## src/rtl/req_front_queue.sv

```systemverilog
// Request front-end for random_arbiter: per-port FIFOs feed the req vector, the granted head is
// forwarded with its port id, and per-port wait counters raise starve after K ungranted cycles.
module req_front_queue #(
    parameter int NUM_REQS = 4,
    parameter int DATA_W   = 8,
    parameter int DEPTH    = 4,
    parameter int K        = 100
) (
    input  logic                          clk,
    input  logic                          rst,
    input  logic [NUM_REQS-1:0]           in_valid,
    output logic [NUM_REQS-1:0]           in_ready,
    input  logic [NUM_REQS*DATA_W-1:0]    in_data,
    output logic [NUM_REQS-1:0]           req,
    input  logic [NUM_REQS-1:0]           grant,
    output logic                          out_valid,
    output logic [DATA_W-1:0]             out_data,
    output logic [$clog2(NUM_REQS)-1:0]   out_id,
    output logic [NUM_REQS-1:0]           starve,
    output logic                          protocol_err
);

    localparam int PTR_W  = $clog2(DEPTH);
    localparam int CNT_W  = PTR_W + 1;
    localparam int WAIT_W = $clog2(K + 1);
    localparam int ID_W   = $clog2(NUM_REQS);

    logic [DATA_W-1:0] mem      [NUM_REQS][DEPTH];
    logic [PTR_W-1:0]  wr_ptr   [NUM_REQS];
    logic [PTR_W-1:0]  rd_ptr   [NUM_REQS];
    logic [CNT_W-1:0]  count    [NUM_REQS];
    logic [WAIT_W-1:0] wait_cnt [NUM_REQS];

    logic [NUM_REQS-1:0] push;
    logic [NUM_REQS-1:0] pop;
    logic [NUM_REQS-1:0] wait_clr;
    logic                multi_grant;
    logic                unreq_grant;
    logic                grant_err;
    logic                grant_ok;
    logic [ID_W-1:0]     grant_idx;
    logic [DATA_W-1:0]   head_data;

    // Handshake status is a pure decode of the counts, so no input reaches in_ready or req.
    always_comb begin
        in_ready = '0;
        req      = '0;
        for (int i = 0; i < NUM_REQS; i++) begin
            in_ready[i] = (count[i] != CNT_W'(DEPTH));
            req[i]      = (count[i] != '0);
        end
    end

    assign multi_grant = |(grant & (grant - NUM_REQS'(1)));
    assign unreq_grant = |(grant & ~req);
    assign grant_err   = multi_grant | unreq_grant;
    assign grant_ok    = (|grant) & ~grant_err;
    assign pop         = grant_ok ? grant : '0;
    assign push        = in_valid & in_ready;
    assign wait_clr    = ~req | pop;

    always_comb begin
        grant_idx = '0;
        head_data = '0;
        for (int i = 0; i < NUM_REQS; i++) begin
            if (grant[i]) begin
                grant_idx = ID_W'(i);
                head_data = mem[i][rd_ptr[i]];
            end
        end
    end

    // Payload storage carries no reset; validity is tracked entirely by the counts.
    always_ff @(posedge clk) begin
        for (int i = 0; i < NUM_REQS; i++) begin
            if (push[i]) begin
                mem[i][wr_ptr[i]] <= in_data[i*DATA_W +: DATA_W];
            end
        end
    end

    always_ff @(posedge clk) begin
        for (int i = 0; i < NUM_REQS; i++) begin
            if (rst) begin
                wr_ptr[i] <= '0;
                rd_ptr[i] <= '0;
                count[i]  <= '0;
            end else begin
                if (push[i]) begin
                    wr_ptr[i] <= wr_ptr[i] + PTR_W'(1);
                end
                if (pop[i]) begin
                    rd_ptr[i] <= rd_ptr[i] + PTR_W'(1);
                end
                case ({push[i], pop[i]})
                    2'b10:   count[i] <= count[i] + CNT_W'(1);
                    2'b01:   count[i] <= count[i] - CNT_W'(1);
                    default: count[i] <= count[i];
                endcase
            end
        end
    end

    // starve clears on the same edge as its counter so a grant drops it the very next cycle.
    always_ff @(posedge clk) begin
        for (int i = 0; i < NUM_REQS; i++) begin
            if (rst || wait_clr[i]) begin
                wait_cnt[i] <= '0;
                starve[i]   <= 1'b0;
            end else begin
                if (wait_cnt[i] != WAIT_W'(K)) begin
                    wait_cnt[i] <= wait_cnt[i] + WAIT_W'(1);
                end
                starve[i] <= (wait_cnt[i] == WAIT_W'(K));
            end
        end
    end

    always_ff @(posedge clk) begin
        if (rst) begin
            out_valid    <= 1'b0;
            out_data     <= '0;
            out_id       <= '0;
            protocol_err <= 1'b0;
        end else begin
            out_valid <= grant_ok;
            if (grant_ok) begin
                out_data <= head_data;
                out_id   <= grant_idx;
            end
            if (grant_err) begin
                protocol_err <= 1'b1;
            end
        end
    end

endmodule

```

## config.mk

```make
export PLATFORM = ihp-sg13g2
export DESIGN_NAME = req_front_queue
export DESIGN_NICKNAME = d
export VERILOG_FILES = /design/src/rtl/req_front_queue.sv
export SDC_FILE = /design/constraint.sdc
export NUM_CORES = 1
export LEC_CHECK = 0
export BUFFER_PORTS_ARGS = -buffer_cell sg13g2_buf_2
export CAP_MARGIN = 20
export CELL_PAD_IN_SITES_DETAIL_PLACEMENT = 2
export CELL_PAD_IN_SITES_GLOBAL_PLACEMENT = 2
export CORE_MARGIN = 20
export CORE_UTILIZATION = 40
export CTS_CLUSTER_DIAMETER = 30
export DETAILED_ROUTE_END_ITERATION = 16
export PLACE_DENSITY_LB_ADDON = 0.15
export SYNTH_ARGS = -nofsm -noshare
export SYNTH_HDL_FRONTEND = slang
export SYNTH_SLANG_ARGS = --single-unit
export TNS_END_PERCENT = 10
```

## constraint.sdc

```tcl
create_clock -name clk -period 1.3 [get_ports clk]
set_input_delay 0.065 -clock clk [delete_from_list [all_inputs] [get_ports clk]]
set_output_delay 0.065 -clock clk [all_outputs]
set_load 0.05 [all_outputs]
```

==> out/results.md <==
| Quantity | This run |
| --- | --- |
| Min-Delay Endpoint | count[1][1]$_DFFE_PP_ |
| Final setup violation count | 0 |
| Cell area after synthesis | 17400 µm² |
| Time the worst path needs with I/O delays and setup | 1.22 ns |
| CTS Sinks | 200 |
| Cell with the most instances after synthesis | sg13g2_dfrbpq_1 |
| Hold Fails Final Rpt | 0 |
| Clock Latency Late Sink | 0.37 ns |
| Setup skew after layout | 0.00663 ns |
| Actual slew at the worst max-slew pin | 0.281 ns |
| First-pass GRT wire length | 51300 µm |
| Result of the run | finished with violations |
| Share of synthesized area occupied by flip-flops and latches | 0.565 |
| I/O pins | 66 |
| CTS Buf Count | 49 |
| Nets | 1192 |
| Endpoint kind of the worst setup timing path | flop |
| Most instantiated flip-flop cell in the synthesis netlist | sg13g2_dfrbpq_1 |
| Area growth syn-to-layout | 25.2% |
| Count of fill cells added during filler insertion | 2498 |
| Footprint of the multi-input gates | 6790 µm² |
| Launching point of the worst reg2reg path | count[2][0]$_SDFFCE_PN0P_ |
| CP Class | flop to flop |
| Total number of H-tree levels | 5 |
| Die span in x | 248 µm |
| Cell taking the most area after synthesis | sg13g2_dfrbpq_1 |
| Worst Path Arrival | 1.47 ns |
| Clk pin slew, worst setup/hold paths | 0.03 ns |
| Initial core utilization | 0.409 |
| CTS tree | built |
| Library cell used as clock root buffer | sg13g2_buf_8 |
| Required time at the endpoint of the critical path | 1.55 ns |
| Die Height | 248 µm |
| Count of vias placed by the detailed router | 6351 |
| Mapped Avg Cell Area | 22.6 µm² |
| Syn Inst Count | 768 |
| Reg-to-reg critical path endpoint | count[0][2]$_DFFE_PP_ |
| Sum of overflow across all layers after global routing | 0 |
| Area share of the largest cell type after synthesis | 0.565 |
| Post-Route Hold Slack | 0.0310 ns |
| Count of inserted antenna diode cells | 0 |
| Lkg Pwr | 1420 nW |
| Pins over their fanout limit | 1 |
| Number of warnings printed during yosys synthesis | 1 |
| Count of different cell masters after synthesis | 34 |
| Vias/cell | 5.49 |
| Tightest Hold Check Type | primary input to flop |
| FF+latch count, synth | 200 |
| Util after Layout | 0.512 |
| Crit start category | flop |
| Logic depth of the worst register-to-register path | 8 |
| Die area | 61700 µm² |
| Synth cell count leaders | 200 x sg13g2_dfrbpq_1, 138 x sg13g2_mux2_1, 74 x sg13g2_nor2_1 |
| Via count of the first global-routing pass | 7208 |
| Detailed-router iteration count before antenna repair | 4 |
| Number of cell rows | 54 |
| Area of the placeable core | 42400 µm² |
| Total of buffers placed on input and output ports | 65 |
| Number of design-rule violations left by the first detailed-router iteration | 217 |
| Reg area | 9800 µm² |
| Number of well taps | 0 |
| Unrepaired setup endpoints after global routing | true |
| Pin count of the biggest net entering global routing | 17 |
| Violations in the final reports | max-fanout violations |
| Post-DRT Antenna Nets | 0 |
| Period utilisation layout | 0.941 |
| Longest Clk Path Bufs | 3 |
| Max frequency | 817 MHz |
| Number of pins exceeding their max-slew limit in the final report | 0 |
| Total global-route track usage | 0.0724 |
| Fraction of layout instances using a drive strength above 1 | 0.150 |
| Origin of the worst min-delay path | in_valid[1] |
| Pwr dens | 854 nW/µm² |
| Antenna violations before repair | 0 |
| Final weighted congestion in routability-driven placement | 0.475 |
| Post-DR wirelength/cell | 28.9 µm |
| Maximum fanout along the worst path | 4 |
| HPWL after detailed placement | 24500 µm |
| Relative max-transition margin | 0.888 |
| Synth area leaders | sg13g2_dfrbpq_1 56%, sg13g2_mux2_1 14%, sg13g2_mux4_1 7.0% |
| Maximum vdd drop | 13.4 mV |
| Overall routed net length | 33400 µm |
| DR DRC count | 0 |
| Hold path cells | 4 |
| Number of max-cap violations | 0 |
| Setup slack on the worst flop-to-flop path | 0.08 ns |
==> cell type report <==
class	count	area share
clock buffer	49	0.0692
clock inverter	8	0.00200
inverter	27	0.00701
multi-input combinational	484	0.312
sequential	200	0.451
tie	200	0.0668
timing repair buffer	188	0.0916
==> report_power, final <==
part | switching [mW] | internal (mW) | total (mW)
clock | 1.93 | 3.67 | 5.60
combinational | 0.887 | 1.26 | 2.14
sequential | 0.543 | 10.3 | 10.8
total | 3.36 | 15.2 | 18.6
==> critical path, stage by stage, from the launching register on <==
cell	delay (ns)
sg13g2_dfrbpq_1	0.18
sg13g2_or3_2	0.20
sg13g2_o21ai_1	0.12
sg13g2_a221oi_1	0.10
sg13g2_buf_2	0.11
sg13g2_nand2_2	0.04
sg13g2_buf_2	0.11
sg13g2_mux2_1	0.17
sg13g2_a21oi_1	0.07
==> timing repair <==
action,CTS,global route
endpoints found under the setup margin,39,121
hold buffers,34,0
endpoints found under the hold margin,131,0
setup buffers,0,5
resized for setup,3,20
pin swaps,1,5
==> cells by family (layout without fill, tap and decap cells) <==
kind of cell           Yosys count  in the layout  share of synthesized area
AND/OR/NAND/NOR                218            218                      0.106
flip-flops                     200            200                      0.565
multiplexers                   170            170                      0.215
buffers and inverters           83            272                     0.0462
AO/OA/AOI/OAI                   49             49                     0.0290
XOR/XNOR                        47             47                     0.0393
other                            1            200                   0.000418
==> through the flow <==
stage | std cells | cell area (µm²) | setup WS [ns] | power (mW) | setup TNS [ns]
2_1_floorplan | 967 | 18800 | -0.0357 | 12.3 | -0.0366
3_3_place_gp | 1060 | 19500 | 0.0316 | 12.9 | 0
3_5_place_dp | 1060 | 19500 | -0.0609 | 13.0 | -0.435
4_1_cts | 1151 | 21600 | 0.0109 | 18.7 | 0
5_1_grt | 1156 | 21700 | -0.0234 | 19.3 | -0.205
6_report | 1156 | 21700 | 0.0761 | 18.6 | 0
==> placed cells by master, fill, tap and decap left out <==
cell type and instances:
sg13g2_tiehi 200, sg13g2_dfrbpq_1 199, sg13g2_mux2_1 138, sg13g2_buf_2 91
sg13g2_nor2_1 74, sg13g2_buf_1 47, sg13g2_nand2_1 44, sg13g2_buf_8 37
sg13g2_dlygate4sd3_1 34, sg13g2_inv_1 32, sg13g2_mux4_1 32, sg13g2_xnor2_1 30
sg13g2_nand3_1 24, sg13g2_nor3_1 21, sg13g2_xor2_1 17, sg13g2_a21oi_1 16
sg13g2_buf_16 16, sg13g2_buf_4 12, sg13g2_o21ai_1 11, sg13g2_and2_1 10
sg13g2_nor2b_1 9, sg13g2_a22oi_1 9, sg13g2_or2_1 8, sg13g2_a221oi_1 6
sg13g2_nand3b_1 6, sg13g2_nor3_2 5, sg13g2_nand2b_1 4, sg13g2_a21oi_2 4
sg13g2_inv_2 3, sg13g2_nor4_1 3, sg13g2_a21o_1 3, sg13g2_nand2_2 3
sg13g2_or3_1 3, sg13g2_nand4_1 2, sg13g2_or3_2 1, sg13g2_and4_1 1
sg13g2_dfrbpq_2 1
==> layer usage <==
metal	wire (µm)	part of all wire	vias to the layer above	GRT usage
Metal3	14400	0.43	42	0.112
Metal5	32	0.00096	-	0
Metal1	-	-	3426	-
Metal2	18800	0.56	2878	0.185
Metal4	177	0.0053	5	0
==> state kept, by name, indices dropped and copies added, names as in the netlist <==
register      count
rd_ptr            8
wait_cnt         28
count            12
mem             128
starve            4
out_data          8
wr_ptr            8
protocol_err      1
out_valid         1
out_id            2
==> worst max path at each step <==
stage	end	startpoint	slack, ns	cells past startpoint
6_report	count[0][2]$_DFFE_PP_	count[2][0]$_SDFFCE_PN0P_	0.08	8
5_1_grt	count[2][1]$_SDFFCE_PN0P_	count[1][2]$_DFFE_PP_	-0.02	8
4_1_cts	mem[0][26]$_DFFE_PP_	count[0][0]$_DFFE_PP_	0.01	7
3_5_place_dp	mem[3][12]$_DFFE_PP_	count[3][0]$_DFFE_PP_	-0.06	7
3_3_place_gp	count[0][2]$_DFFE_PP_	count[3][1]$_DFFE_PP_	0.03	8
2_1_floorplan	count[0][1]$_DFFE_PP_	count[2][0]$_SDFFCE_PN0P_	-0.04	8
Note: power is estimated with default switching activity, not from simulation.
